--- src/rtl/muldiv_issue_seq_if.sv ---
// rtl/muldiv_issue_seq_if.sv - issue, dealloc, datapath and writeback signals of the mul/div issue sequencer
interface muldiv_issue_seq_if #(
    parameter int AGE_WIDTH  = 5,
    parameter int PTAG_WIDTH = 6
);
    logic                  issue_grant;
    logic [3:0]            issue_addr;
    logic                  issue_is_div;
    logic [AGE_WIDTH-1:0]  issue_age;
    logic [PTAG_WIDTH-1:0] issue_ptag;
    logic                  flush;
    logic                  muti_finish;
    logic                  iq_dealloc_valid;
    logic [3:0]            iq_dealloc_addr;
    logic                  unit_start;
    logic                  unit_is_div;
    logic                  wb_valid;
    logic                  wb_ready;
    logic [PTAG_WIDTH-1:0] wb_ptag;
    logic [AGE_WIDTH-1:0]  wb_age;

    modport master (
        output issue_grant, issue_addr, issue_is_div, issue_age, issue_ptag, flush, wb_ready,
        input  muti_finish, iq_dealloc_valid, iq_dealloc_addr, unit_start, unit_is_div,
               wb_valid, wb_ptag, wb_age
    );

    modport slave (
        input  issue_grant, issue_addr, issue_is_div, issue_age, issue_ptag, flush, wb_ready,
        output muti_finish, iq_dealloc_valid, iq_dealloc_addr, unit_start, unit_is_div,
               wb_valid, wb_ptag, wb_age
    );
endinterface

--- src/rtl/muldiv_issue_seq.sv ---
// rtl/muldiv_issue_seq.sv - single-op sequencer for the multi-cycle mul/div unit
module muldiv_issue_seq #(
    parameter int AGE_WIDTH  = 5,
    parameter int PTAG_WIDTH = 6,
    parameter int MUL_LAT    = 3,
    parameter int DIV_LAT    = 34
) (
    input  logic               clk,
    input  logic               rst_n,
    muldiv_issue_seq_if.slave  bus
);
    typedef enum logic [1:0] {IDLE, START, BUSY, DONE} state_t;

    localparam logic [5:0] MUL_LOAD = 6'(MUL_LAT - 1);
    localparam logic [5:0] DIV_LOAD = 6'(DIV_LAT - 1);

    state_t                state;
    logic [5:0]            cnt;
    logic [3:0]            cap_addr;
    logic                  cap_div;
    logic [AGE_WIDTH-1:0]  cap_age;
    logic [PTAG_WIDTH-1:0] cap_ptag;

    logic                  fin_q;
    logic                  start_q;
    logic                  dv_q;
    logic [3:0]            da_q;
    logic                  div_q;
    logic                  wbv_q;
    logic [PTAG_WIDTH-1:0] wbp_q;
    logic [AGE_WIDTH-1:0]  wba_q;

    // Outputs are registered alongside the state so they describe the state being entered.
    always_ff @(posedge clk) begin
        if (!rst_n || bus.flush) begin
            state    <= IDLE;
            cnt      <= '0;
            cap_addr <= '0;
            cap_div  <= 1'b0;
            cap_age  <= '0;
            cap_ptag <= '0;
            fin_q    <= 1'b1;
            start_q  <= 1'b0;
            dv_q     <= 1'b0;
            da_q     <= '0;
            div_q    <= 1'b0;
            wbv_q    <= 1'b0;
            wbp_q    <= '0;
            wba_q    <= '0;
        end else begin
            case (state)
                IDLE: begin
                    if (bus.issue_grant) begin
                        state    <= START;
                        cap_addr <= bus.issue_addr;
                        cap_div  <= bus.issue_is_div;
                        cap_age  <= bus.issue_age;
                        cap_ptag <= bus.issue_ptag;
                        fin_q    <= 1'b0;
                        start_q  <= 1'b1;
                        dv_q     <= 1'b1;
                        da_q     <= bus.issue_addr;
                        div_q    <= bus.issue_is_div;
                    end
                end
                START: begin
                    state   <= BUSY;
                    cnt     <= cap_div ? DIV_LOAD : MUL_LOAD;
                    start_q <= 1'b0;
                    dv_q    <= 1'b0;
                    da_q    <= '0;
                end
                BUSY: begin
                    if (cnt == 6'd0) begin
                        state <= DONE;
                        wbv_q <= 1'b1;
                        wbp_q <= cap_ptag;
                        wba_q <= cap_age;
                    end else begin
                        cnt <= cnt - 6'd1;
                    end
                end
                DONE: begin
                    if (bus.wb_ready) begin
                        state    <= IDLE;
                        cap_addr <= '0;
                        cap_div  <= 1'b0;
                        cap_age  <= '0;
                        cap_ptag <= '0;
                        fin_q    <= 1'b1;
                        div_q    <= 1'b0;
                        wbv_q    <= 1'b0;
                        wbp_q    <= '0;
                        wba_q    <= '0;
                    end
                end
                default: state <= IDLE;
            endcase
        end
    end

    assign bus.muti_finish      = fin_q;
    assign bus.unit_start       = start_q;
    assign bus.iq_dealloc_valid = dv_q;
    assign bus.iq_dealloc_addr  = da_q;
    assign bus.unit_is_div      = div_q;
    assign bus.wb_valid         = wbv_q;
    assign bus.wb_ptag          = wbp_q;
    assign bus.wb_age           = wba_q;
endmodule

--- src/flat_wrapper.sv ---
// flat-port wrapper written by rule: the top's interface ports become plain ports
module muldiv_issue_seq_flat 
#(
    parameter int AGE_WIDTH  = 5,
    parameter int PTAG_WIDTH = 6,
    parameter int MUL_LAT    = 3,
    parameter int DIV_LAT    = 34
)
  (clk, rst_n, bus_issue_grant, bus_issue_addr, bus_issue_is_div, bus_issue_age, bus_issue_ptag, bus_flush, bus_wb_ready, bus_muti_finish, bus_iq_dealloc_valid, bus_iq_dealloc_addr, bus_unit_start, bus_unit_is_div, bus_wb_valid, bus_wb_ptag, bus_wb_age);
  muldiv_issue_seq_if #(.AGE_WIDTH(AGE_WIDTH), .PTAG_WIDTH(PTAG_WIDTH)) bus_i ();
  input  logic clk;
  input  logic rst_n;
  input wire logic [$bits(bus_i.issue_grant)-1:0] bus_issue_grant;
  input wire logic [$bits(bus_i.issue_addr)-1:0] bus_issue_addr;
  input wire logic [$bits(bus_i.issue_is_div)-1:0] bus_issue_is_div;
  input wire logic [$bits(bus_i.issue_age)-1:0] bus_issue_age;
  input wire logic [$bits(bus_i.issue_ptag)-1:0] bus_issue_ptag;
  input wire logic [$bits(bus_i.flush)-1:0] bus_flush;
  input wire logic [$bits(bus_i.wb_ready)-1:0] bus_wb_ready;
  output wire logic [$bits(bus_i.muti_finish)-1:0] bus_muti_finish;
  output wire logic [$bits(bus_i.iq_dealloc_valid)-1:0] bus_iq_dealloc_valid;
  output wire logic [$bits(bus_i.iq_dealloc_addr)-1:0] bus_iq_dealloc_addr;
  output wire logic [$bits(bus_i.unit_start)-1:0] bus_unit_start;
  output wire logic [$bits(bus_i.unit_is_div)-1:0] bus_unit_is_div;
  output wire logic [$bits(bus_i.wb_valid)-1:0] bus_wb_valid;
  output wire logic [$bits(bus_i.wb_ptag)-1:0] bus_wb_ptag;
  output wire logic [$bits(bus_i.wb_age)-1:0] bus_wb_age;
  assign bus_i.issue_grant = bus_issue_grant;
  assign bus_i.issue_addr = bus_issue_addr;
  assign bus_i.issue_is_div = bus_issue_is_div;
  assign bus_i.issue_age = bus_issue_age;
  assign bus_i.issue_ptag = bus_issue_ptag;
  assign bus_i.flush = bus_flush;
  assign bus_i.wb_ready = bus_wb_ready;
  assign bus_muti_finish = bus_i.muti_finish;
  assign bus_iq_dealloc_valid = bus_i.iq_dealloc_valid;
  assign bus_iq_dealloc_addr = bus_i.iq_dealloc_addr;
  assign bus_unit_start = bus_i.unit_start;
  assign bus_unit_is_div = bus_i.unit_is_div;
  assign bus_wb_valid = bus_i.wb_valid;
  assign bus_wb_ptag = bus_i.wb_ptag;
  assign bus_wb_age = bus_i.wb_age;
  muldiv_issue_seq #(.AGE_WIDTH(AGE_WIDTH), .PTAG_WIDTH(PTAG_WIDTH), .MUL_LAT(MUL_LAT), .DIV_LAT(DIV_LAT)) u_core (.clk(clk), .rst_n(rst_n), .bus(bus_i));
endmodule
--- config.mk ---
export PLATFORM = ihp-sg13g2
export DESIGN_NAME = muldiv_issue_seq_flat
export DESIGN_NICKNAME = d
export VERILOG_FILES = /design/src/rtl/muldiv_issue_seq_if.sv /design/src/rtl/muldiv_issue_seq.sv /design/src/flat_wrapper.sv
export SDC_FILE = /design/constraint.sdc
export NUM_CORES = 1
export LEC_CHECK = 0
export BUFFER_PORTS_ARGS = -buffer_cell sg13g2_buf_2
export CAP_MARGIN = 5
export CORE_ASPECT_RATIO = 0.5
export CORE_UTILIZATION = 40
export DETAILED_ROUTE_END_ITERATION = 6
export GPL_TIMING_DRIVEN = 0
export PLACE_DENSITY_LB_ADDON = 0.1
export SYNTH_ARGS = -nofsm -noshare
export SYNTH_HDL_FRONTEND = slang
export SYNTH_SLANG_ARGS = --single-unit
--- constraint.sdc ---
create_clock -name clk -period 0.9 [get_ports clk]
set_input_delay 0.045 -clock clk [delete_from_list [all_inputs] [get_ports clk]]
set_output_delay 0.045 -clock clk [all_outputs]
set_load 0.05 [all_outputs]
======== Word-level counts from Yosys, hierarchy flattened ========
Index checks and enable logic that the tools add are counted.
word-level totals
  register bits after elaboration ......... 38
  input bits .............................. 21
  output and inout port bits .............. 20
  logic and storage cells ................. 61
operators by class
  $add $sub $neg .......................... 1
  equality and inequality tests ........... 7
  muxes and demuxes ....................... 29
  reduce and logical (&&, ||, !) cells .... 13
operators with widths
  kind                   number
  $pmux W6 S2            3
  $mux W6                5
  $pmux W5 S2            2
  $mux W5                3
  $reduce_and A3 Y1      3
  $pmux W1 S2            4
  $pmux W2 S4            1
  $pmux W4 S2            1
  $reduce_bool A2 Y1     4
  $logic_not A6 Y1       1
  $mux W1                6
  $mux W2                3
  $ne A2 B2 Y1 const B   3
  $sub A6 B1 Y6 const B  1
  $eq A2 B2 Y1 const B   2
  $mux W4                1
  $reduce_and A2 Y1      2
  $eq A2 B1 Y1 const B   1
  $logic_not A2 Y1       1
  $ne A2 B1 Y1 const B   1
  $logic_not A1 Y1       1
  $logic_or A1 B1 Y1     1

======== Longest topological paths before layout ========
Gate-level depths: netlist (run 1).
  depth after elaboration ................. 3
  mapped depth ............................ 6
  gate-level depth less buffers ........... 4

======== Worst setup path before layout (run 1) ========
Ideal clock, no wire load.
  kind .................................... register to register
  start ................................... register u_core.state[1]
  end ..................................... register u_core.cnt[3]
  setup time .............................. 127 ps
  arrival ................................. 758 ps
  path slack .............................. 15 ps
  cell stages (with the launch flop) ...... 5
  buffers on the path ..................... 0
  path through ............................ dfrbpq_1 nor2b_2 nand2_1 or4_2 o21ai_1
between the ends
  cells in the longest elaborated chain, start to end .. 3
  elaborated cells between the ends (all ways) .. 6
  classes of those cells .................. eq/ne (3); mux (1); reduce/logical (2)
RTL lines
  what                                                                        RTL line                RTL
  start, declared                                                             muldiv_issue_seq.sv:17  state_t state;
  start signal, assigned                                                      muldiv_issue_seq.sv:36  state <= IDLE;
  start signal, assigned                                                      muldiv_issue_seq.sv:54  state <= START;
  start signal, assigned                                                      muldiv_issue_seq.sv:67  state <= BUSY;
  $eq A2 B2 Y1 / $eq A2 B1 Y1 (equally long branches)                         muldiv_issue_seq.sv:51  case (state)
  $ne A2 B2 Y1 (no source line) / $reduce_bool A2 Y1 (equally long branches)  -
  $reduce_and A2 Y1 (no source line)                                          -
  end signal, assigned                                                        muldiv_issue_seq.sv:68  cnt <= cap_div ? DIV_LOAD : MUL_LOAD;
  end signal, assigned                                                        muldiv_issue_seq.sv:80  cnt <= cnt - 6'd1;
  end, declared                                                               muldiv_issue_seq.sv:18  logic [5:0] cnt;
Several ways; a longest one is shown, not always the timed one.
A chain may end at the register's enable or synchronous reset.

======== Worst setup path in the final report (run 1) ========
  start ................................... register u_core.cnt[2]
  end ..................................... register u_core.wbp_q[4], in the netlist u_core.bus.wb_ptag[4]
between the ends
  cells in the longest elaborated chain, start to end .. 3
RTL lines
  what                                RTL line                RTL
  $logic_not A6 Y1                    muldiv_issue_seq.sv:74  if (cnt == 6'd0) begin
  $ne A2 B1 Y1 (no source line)       -
  $reduce_and A3 Y1 (no source line)  -
  end signal, assigned                muldiv_issue_seq.sv:77  wbp_q <= cap_ptag;
  end, declared                       muldiv_issue_seq.sv:30  logic [PTAG_WIDTH-1:0] wbp_q;
No other way between the ends.

==> impl_metrics.tcl, run 1 <==
set metrics [dict create \
    outcome "finished, violations left" \
    failed_checks "setup timing" \
    ys.flop_type "dfrbpq_1" \
    cts.reportedPaths.clkPinSlew_ns 0.04 \
    grt_pass1_wl_um 9930 \
    root_buffer "buf_4" \
    reg2reg_from "u_core.cnt[2]" \
    setup_viol 24 \
    drt_first_pass_iters 4 \
    first_global_vias 1624 \
    finalClockSkew_ns 0.00617 \
    diodes 0 \
    r2r_slack_ns -0.06 \
    placed_cell_area_um2 3870 \
    crit_path_max_fanout 8 \
    yosysUniqueCellTypes 29 \
    whs_path_depth 3 \
    worstPathRequired_ns 1.00 \
    use_metal4 0 \
    grt_usage 0.0573 \
    holdPathEnd "u_core.bus.iq_dealloc_addr[3]" \
    hold_violations 0 \
    ir_drop_v 0.0109 \
    drc 0 \
    ant_nets 0 \
    critical_path_class "reg2reg" \
    drv_cap 0 \
    design_area_um2 4680 \
    grt_busiest_layer "Metal2" \
    clk_latency_ns 0.23 \
    yosysSeqAreaShare 0.586 \
    relSlewSlack 0.922 \
    final_max_slew_viol_count 0 \
    cts_tree "done" \
    endpoint_kind "flip-flop" \
    grt_use_metal3 0.0895 \
    hold_start "bus_issue_addr[3]" \
    fillers 424 \
    wl_per_cell_um 19.7 \
    p_per_area_nw_per_um2 724 \
    n_tap_cell 0 \
    finalCriticalPeriod_ns 0.957 \
    grt_max_degree 9 \
    synth_cells 182 \
    worstMarginPinSlew_ns 0.196 \
    clock.fmax_mhz 1050 \
    portBuffers 40 \
    yosysWarningCount 1 \
    metal2_usage 0.148 \
    cp_data_arrival_time_ns 1.05 \
    boundaryPins 41 \
    post_route_cells_drive_above_1_share 0.278 \
    fin_ws_ns -0.0567 \
    r2r_end "u_core.bus.wb_ptag[4]" \
    ys_ff_latch 38 \
    whs_ns 0.0180 \
    total_power_w 0.00339 \
    area_delta_synth_final_pct 47.5 \
    drt-initial-drc-count 49 \
    start_util 0.419 \
    rsz0062_at_grt "true" \
    clock_sinks 38 \
    p_leak_nw 206 \
    fin_crit_sh 1.06 \
    clock_power_share 0.225 \
    via_per_inst 5.01 \
    start_kind "flip-flop" \
    grt_overflow 0 \
    hold_class "in2reg" \
    core_um2 7580 \
    die_height_um 98 \
    switchingPower_w 0.000548 \
    dpl_worst_slack_ns -0.256 \
    rows 16 \
    dieArea_um2 15800 \
    internal_power_w 0.00284 \
    htreeDepth 3 \
    vias 1623 \
    multiInputGateArea_um2 1100 \
    reg2regPathDepth 6 \
    finalNetCount 345 \
    antenna_found_initial 0 \
    seqCellArea_um2 1870 \
    drv_fanout 0 \
    syn-cell-area_um2 3180 \
    gp_congestion 0.485 \
    tns_ns -1.04 \
    syn_area_per_cell_um2 17.4 \
    fp.dieW_um 161 \
    pwr-share-seq 0.687 \
    p_comb_frac 0.088 \
    max-clock-path-buffers 2 \
    p_sw_frac 0.162 \
    hpwl_um 4480 \
    postRouteWirelength_um 6390 \
    cts_buffers 9 \
]
[kinds of logic (layout without fill, tap and decap cells)]
logic type | Yosys count | after routing | synth area share
buffers and inverters | 28 | 133 | 0.0726
AOI/OAI and AO/OA | 41 | 41 | 0.122
muxes | 1 | 1 | 0.00571
and+or+nand+nor | 73 | 73 | 0.211
DFF | 38 | 38 | 0.586
other | 1 | 38 | 0.00229
[cell usage in the layout, fill, tap and decap left out, types with 2 or more instances in the layout]
cell / netlist / final
nand3b_1: 2 / 2
a22oi_1: 5 / 5
buf_4: 2 / 12
tiehi: 1 / 38
dlygate4sd3_1: 0 / 13
o21ai_1: 30 / 30
nor2b_2: 1 / 3
dfrbpq_1: 38 / 32
buf_8: 2 / 6
buf_2: 5 / 48
inv_1: 16 / 18
nor2b_1: 4 / 2
buf_1: 3 / 33
dfrbpq_2: 0 / 6
nand2_1: 16 / 15
buf_16: 0 / 3
nor3_1: 2 / 2
nor2_2: 2 / 3
a21oi_1: 5 / 4
nor2_1: 8 / 7
nand2_2: 1 / 2
nand2b_1: 4 / 4
nand3_1: 25 / 25
[layer usage]
layer / up-vias / wire (µm)
Metal2: 713 / 3530
Metal5: - / 4
Metal4: 2 / 46
Metal1: 891 / -
Metal3: 17 / 2810
[critical path: stages, from the launching register on]
cell	delay, ns
dfrbpq_2	0.19
nor4_2	0.18
nand3_1	0.12
buf_4	0.11
buf_8	0.08
buf_16	0.07
o21ai_1	0.08
[how the worst max path moves through the flow]
stage                    startpoint                     to  depth (start not counted)
detailed placement    u_core.cnt[2]  u_core.bus.wb_ptag[3]                          7
finish                u_core.cnt[2]  u_core.bus.wb_ptag[4]                          6
floorplan           u_core.state[1]          u_core.cnt[3]                          4
CTS                   u_core.cnt[4]  u_core.bus.wb_ptag[4]                          6
global route          u_core.cnt[2]  u_core.bus.wb_ptag[4]                          6
global placement    u_core.state[0]     u_core.cap_ptag[5]                          5
[state kept, by name, summed over array words and instances (netlist names), 2 cells and up]
signal	cells
u_core.bus.wb_ptag	6
u_core.cap_ptag	6
u_core.cnt	6
u_core.bus.wb_age	5
u_core.cap_age	5
u_core.bus.iq_dealloc_addr	4
u_core.state	2
[power by group through the flow]
stage | logic [W] | clock network, W | registers (W)
floorplan | 0.000107 | 0 | 0.00237
global placement | 0.000190 | 0 | 0.00236
detailed placement | 0.000201 | 0 | 0.00236
CTS | 0.000252 | 0.000791 | 0.00233
global route | 0.000325 | 0.000865 | 0.00233
finish | 0.000299 | 0.000763 | 0.00233
[repair_timing]
| action | in CTS | in global routing |
|---|---|---|
| setup buffers | 14 | 21 |
| hold buffers | 11 | 2 |
| setup endpoints to repair | 28 | 34 |
| resized for setup | 24 | 16 |
| pin swaps | 16 | 16 |
| hold endpoints to repair | 11 | 2 |
[stage by stage]
step | util | instances
global route | 0.618 | 324
detailed placement | 0.511 | 268
floorplan | - | 219
finish | 0.618 | 324
CTS | 0.581 | 302
global placement | 0.502 | 259
[final cells by class]
class / count / share of cell area
Buffer: 10 / 0.0287
Clock buffer: 9 / 0.0279
Clock inverter: 2 / 0.00232
Inverter: 16 / 0.0186
Multi-Input combinational cell: 115 / 0.234
Sequential cell: 38 / 0.400
Tie cell: 38 / 0.0589
Timing Repair Buffer: 96 / 0.229
[synthesized netlist by cell type, types with 2 or more instances]
| master | n | area share |
|---|---|---|
| o21ai_1 | 30 | 0.086 |
| buf_4 | 2 | 0.0091 |
| buf_2 | 5 | 0.014 |
| a21oi_1 | 5 | 0.014 |
| nor2b_1 | 4 | 0.011 |
| nor3_1 | 2 | 0.0057 |
| buf_1 | 3 | 0.0069 |
| and3_1 | 2 | 0.0080 |
| nand2_1 | 16 | 0.037 |
| nand2b_1 | 4 | 0.011 |
| nand3b_1 | 2 | 0.0080 |
| nand3_1 | 25 | 0.071 |
| a22oi_1 | 5 | 0.017 |
| nor2_2 | 2 | 0.0069 |
| nor2_1 | 8 | 0.018 |
| dfrbpq_1 | 38 | 0.59 |
| buf_8 | 2 | 0.015 |
| inv_1 | 16 | 0.027 |
Note: power is estimated with default switching activity, not from simulation.
==> run 2, diff against run 1 <==
--- a/config.mk
+++ b/config.mk
@@ -8,10 +8,12 @@
 export BUFFER_PORTS_ARGS = -buffer_cell sg13g2_buf_2
 export CAP_MARGIN = 5
 export CORE_ASPECT_RATIO = 0.5
-export CORE_UTILIZATION = 40
+export CORE_UTILIZATION = 34
 export DETAILED_ROUTE_END_ITERATION = 6
 export GPL_TIMING_DRIVEN = 0
 export PLACE_DENSITY_LB_ADDON = 0.1
+export RECOVER_POWER = 25
+export SLEW_MARGIN = 10
 export SYNTH_ARGS = -nofsm -noshare
 export SYNTH_HDL_FRONTEND = slang
 export SYNTH_SLANG_ARGS = --single-unit
==> impl_metrics.tcl, run 2 (synthesis gave the netlist of run 1 again) <==
set metrics [dict create \
    root_buffer "buf_4" \
    worstMarginPinSlew_ns 0.223 \
    cp_top_family "simple AND/OR/NAND/NOR gates" \
    fillers 516 \
    area_delta_synth_final_pct 45.0 \
    n_tap_cell 0 \
    ant_nets 0 \
    hpwl_um 4680 \
    dp.cells 268 \
    rsz0062_at_grt "true" \
    fin_crit_sh 1.08 \
    cts_buffers 9 \
    crit_path_start "u_core.cnt[3]" \
    drv_cap 0 \
    r2r_slack_ns -0.07 \
    cts.reportedPaths.clkPinSlew_ns 0.04 \
    crit_chain "nor4_2 > nand3_1 > buf_4 > buf_8 > buf_16 > o21ai_1" \
    boundaryPins 41 \
    clock_sinks 38 \
    start_kind "flip-flop" \
    grt_pass1_wl_um 10500 \
    fp.dieW_um 172 \
    outcome "finished, violations left" \
    dpl_worst_slack_ns -0.266 \
    finalCriticalPeriod_ns 0.970 \
    gp_congestion 0.473 \
    final_max_slew_viol_count 0 \
    core_um2 8760 \
    rows 17 \
    hold_class "in2reg" \
    start_util 0.362 \
    grt_usage 0.0541 \
    vias 1557 \
    postRouteWirelength_um 6730 \
    cts_tree "done" \
    wl_per_cell_um 21.0 \
    drv_fanout 0 \
    worstPathRequired_ns 0.99 \
    htreeDepth 3 \
    die_height_um 103 \
    reg2reg_from "u_core.cnt[3]" \
    cp_slowest_cell "dfrbpq_2" \
    crit_path_max_fanout 8 \
    ir_drop_v 0.00787 \
    first_global_vias 1698 \
    drc 0 \
    portBuffers 40 \
    drt_first_pass_iters 4 \
    relSlewSlack 0.911 \
    setup_viol 15 \
    layout.cells.non_filler 320 \
    hold_violations 0 \
    max-clock-path-buffers 2 \
    via_per_inst 4.87 \
    cp_data_arrival_time_ns 1.06 \
    clock.fmax_mhz 1030 \
    p_leak_nw 283 \
    final_cell_mix "43 x buf_2, 38 x tiehi, 37 x buf_1" \
    clk_latency_ns 0.23 \
    post_route_cells_drive_above_1_share 0.253 \
    failed_checks "setup timing" \
    antenna_found_initial 0 \
    dieArea_um2 17700 \
    finalNetCount 341 \
    drt-initial-drc-count 50 \
    hold_start "bus_issue_addr[2]" \
    grt_overflow 0 \
    critical_path_class "reg2reg" \
    fin_ws_ns -0.0698 \
    final_common_cell "buf_2" \
    p_per_area_nw_per_um2 735 \
    endpoint_kind "flip-flop" \
    grt_max_degree 9 \
    max_stage_delay_ns 0.20 \
    finalClockSkew_ns 0.00517 \
    diodes 0 \
    cp.buffers_inverters 3 \
]
[run 2: timing repair]
| action | CTS | global route |
|---|---|---|
| pin swaps | 18 | 18 |
| gates resized for setup | 30 | 7 |
| hold endpoints to repair | 12 | 0 |
| endpoints found under the setup margin | 29 | 34 |
| hold buffers | 12 | 0 |
| setup buffers | 21 | 13 |
[run 2: layout make-up]
class	instances	area, µm²	area share
clock buffer	9	131	0.0284
timing repair buffer	92	1000	0.218
inverter	16	87.1	0.0189
sequential	38	1870	0.407
clock inverter	2	10.9	0.00236
multi-input combinational	115	1090	0.237
tie	38	276	0.0599
buffer	10	134	0.0292
[run 2: per-layer routing]
layer | global-route usage | wire (µm) | vias up
Metal1 | - | - | 889
Metal2 | 0.133 | 3860 | 653
Metal3 | 0.0883 | 2830 | 15
Metal4 | 0 | 38 | 0
Metal5 | 0 | 0 | -
[run 2: final timing paths]
path	to	cells past startpoint
max	u_core.bus.wb_ptag[4]	6
min	u_core.bus.iq_dealloc_addr[2]	3
max reg2reg	u_core.bus.wb_ptag[4]	6
min reg2reg	u_core.bus.wb_age[2]	2
[run 2: metrics by stage]
| step | TNS (ns) | util | area [µm²] | total power, W | hold slack, ns |
|---|---|---|---|---|---|
| floorplan | 0 | - | 3440 | 0.00248 | 0.155 |
| global placement | -2.07 | 0.435 | 3810 | 0.00255 | 0.220 |
| detailed placement | -5.05 | 0.442 | 3870 | 0.00256 | 0.221 |
| CTS | -0.525 | 0.519 | 4550 | 0.00340 | 0.00309 |
| global route | -2.04 | 0.526 | 4600 | 0.00350 | 0.00247 |
| finish | -0.663 | 0.526 | 4600 | 0.00339 | 0.0178 |
[run 2: power breakdown]
group	internal, W	switching (W)	total (W)
Combinational	0.000143	0.000148	0.000291
Sequential	0.00232	0.0000121	0.00233
Clock	0.000373	0.000392	0.000765
Total	0.00283	0.000553	0.00339
[run 2: worst min-delay path, stage by stage]
cell	delay, ns
buf_2	0.06
a22oi_1	0.07
nor2_1	0.04
==> run 3, diff against run 2 <==
--- a/config.mk
+++ b/config.mk
@@ -7,8 +7,10 @@
 export LEC_CHECK = 0
 export BUFFER_PORTS_ARGS = -buffer_cell sg13g2_buf_2
 export CAP_MARGIN = 5
+export CELL_PAD_IN_SITES_DETAIL_PLACEMENT = 0
+export CELL_PAD_IN_SITES_GLOBAL_PLACEMENT = 2
 export CORE_ASPECT_RATIO = 0.5
-export CORE_UTILIZATION = 34
+export CORE_UTILIZATION = 32
 export DETAILED_ROUTE_END_ITERATION = 6
 export GPL_TIMING_DRIVEN = 0
 export PLACE_DENSITY_LB_ADDON = 0.1
==> impl_metrics.tcl, run 3 (synthesis gave the netlist of run 1 again) <==
set metrics [dict create \
    outcome "finished, violations left" \
    failed_checks "setup timing" \
    start_kind "flip-flop" \
    fp.dieW_um 176 \
    pwr-share-seq 0.616 \
    dp.cells 268 \
    hold_start "bus_issue_ptag[4]" \
    core_um2 9540 \
    clock_power_share 0.315 \
    ir_drop_v 0.0108 \
    finalNetCount 328 \
    grt_pass1_wl_um 10200 \
    grt_usage 0.0512 \
    tns_ns -0.424 \
    critical_path_class "reg2reg" \
    die_height_um 105 \
    crit_path_max_fanout 8 \
    cp.buffers_inverters 3 \
    crit_chain "nor4_2 > nand3_1 > buf_4 > buf_8 > buf_16 > o21ai_1" \
    switchingPower_w 0.000610 \
    internal_power_w 0.00318 \
    whs_path_depth 3 \
    postRouteWirelength_um 6560 \
    start_util 0.333 \
    drc 0 \
    cp_slowest_cell "dfrbpq_2" \
    antenna_found_initial 0 \
    r2r_end "u_core.bus.wb_ptag[2]" \
    htreeDepth 3 \
    rsz0062_at_grt "true" \
    root_buffer "buf_8" \
    worstMarginPinSlew_ns 0.222 \
    p_sw_frac 0.161 \
    area_delta_synth_final_pct 41.8 \
    cts_buffers 9 \
    drv_cap 0 \
    post_route_cells_drive_above_1_share 0.274 \
    diodes 0 \
    cp_data_arrival_time_ns 0.99 \
    fin_ws_ns -0.0552 \
    holdBufCountCts 0 \
    clk_latency_ns 0.17 \
    final_common_cell "buf_2" \
    portBuffers 40 \
    drv_fanout 0 \
    hpwl_um 4700 \
    final_cell_mix "42 x buf_2, 38 x tiehi, 35 x buf_1" \
    rows 18 \
    fin_crit_sh 1.06 \
    whs_ns 0.0395 \
    grt_max_degree 9 \
    p_comb_frac 0.068 \
    grt_overflow 0 \
    hold_violations 0 \
    dpl_worst_slack_ns -0.276 \
    gp_congestion 0.471 \
    max_stage_delay_ns 0.19 \
    endpoint_kind "flip-flop" \
    worstPathRequired_ns 0.93 \
    cts.reportedPaths.clkPinSlew_ns 0.03 \
    hold_class "in2reg" \
    max-clock-path-buffers 2 \
    setup_viol 14 \
    n_tap_cell 0 \
    holdPathEnd "u_core.cap_ptag[4]" \
    dieArea_um2 18500 \
    final_max_slew_viol_count 0 \
    r2r_slack_ns -0.06 \
    finalClockSkew_ns 0.00268 \
    ant_nets 0 \
    p_leak_nw 332 \
    clock_sinks 38 \
    via_per_inst 4.78 \
    cts_tree "done" \
    finalCriticalPeriod_ns 0.955 \
    layout.cells.non_filler 307 \
    reg2regPathDepth 6 \
    boundaryPins 41 \
    first_global_vias 1591 \
    cp_top_family "simple AND/OR/NAND/NOR gates" \
    p_per_area_nw_per_um2 842 \
    vias 1467 \
    drt_first_pass_iters 3 \
    drt-initial-drc-count 63 \
    reg2reg_from "u_core.cnt[3]" \
    clock.fmax_mhz 1050 \
    wl_per_cell_um 21.4 \
    relSlewSlack 0.912 \
]
[run 3: cell count changes in the layout (fill, tap and decap cells not counted), moves of 2 or more]
cell and delta:
dlygate4sd3_1 -12, buf_4 -9, buf_1 -2, buf_8 +12
[run 3: repair_timing]
action | 4_1_cts | 5_1_grt
pin swaps | 20 | 15
gates resized for setup | 32 | 10
hold endpoints to repair | 0 | 0
gates cloned | 0 | 0
setup buffers | 29 | 8
setup endpoints to repair | 28 | 31
[run 3: through the flow]
step,power (W),utilization,instance area [µm²]
2_1_floorplan,0.00248,-,3440
6_report,0.00379,0.472,4500
3_5_place_dp,0.00256,0.406,3870
4_1_cts,0.00381,0.465,4430
3_3_place_gp,0.00255,0.399,3810
5_1_grt,0.00393,0.472,4500
[run 3: how the worst max path moves through the flow]
stage                          from               endpoint  slack, ns  depth (start not counted)
CTS                   u_core.cnt[4]  u_core.bus.wb_ptag[2]      -0.06                          6
detailed placement  u_core.state[0]      u_core.cap_age[1]      -0.28                          6
finish                u_core.cnt[3]  u_core.bus.wb_ptag[2]      -0.06                          6
global route          u_core.cnt[4]  u_core.bus.wb_ptag[0]      -0.14                          6
floorplan           u_core.state[1]          u_core.cnt[3]       0.01                          4
global placement    u_core.state[0]      u_core.cap_age[3]      -0.10                          5
[run 3: layout make-up]
| cell class | count | area, µm² |
|---|---|---|
| clock inverters | 2 | 10.9 |
| fillers | 610 | 5030 |
| multi-input cells | 115 | 1100 |
| tie cells | 38 | 276 |
| clock buffers | 9 | 212 |
| plain buffers | 10 | 134 |
| flip-flops and latches | 38 | 1870 |
| repair buffers | 79 | 809 |
| inverters | 16 | 87.1 |
[run 3: worst min-delay path: cells and delay by family]
family | cells | cell delay [ns]
buffers and inverters | 2 | 0.09
AO/OA/AOI/OAI | 1 | 0.05
[run 3: power by group through the flow]
stage,Combinational (W),Clock (W),Sequential [W]
after floorplan,0.000107,0,0.00237
after global placement,0.000195,0,0.00236
after detailed placement,0.000206,0,0.00236
after CTS,0.000246,0.00123,0.00234
after global routing,0.000285,0.00131,0.00234
final,0.000260,0.00119,0.00234
[run 3: per-layer routing]
layer / track usage / routed length (µm) / up-vias
Metal3: 0.0875 / 3010 / 7
Metal1: - / - / 860
Metal4: 0 / 31 / 0
Metal2: 0.121 / 3520 / 600
Metal5: 0 / 0 / -
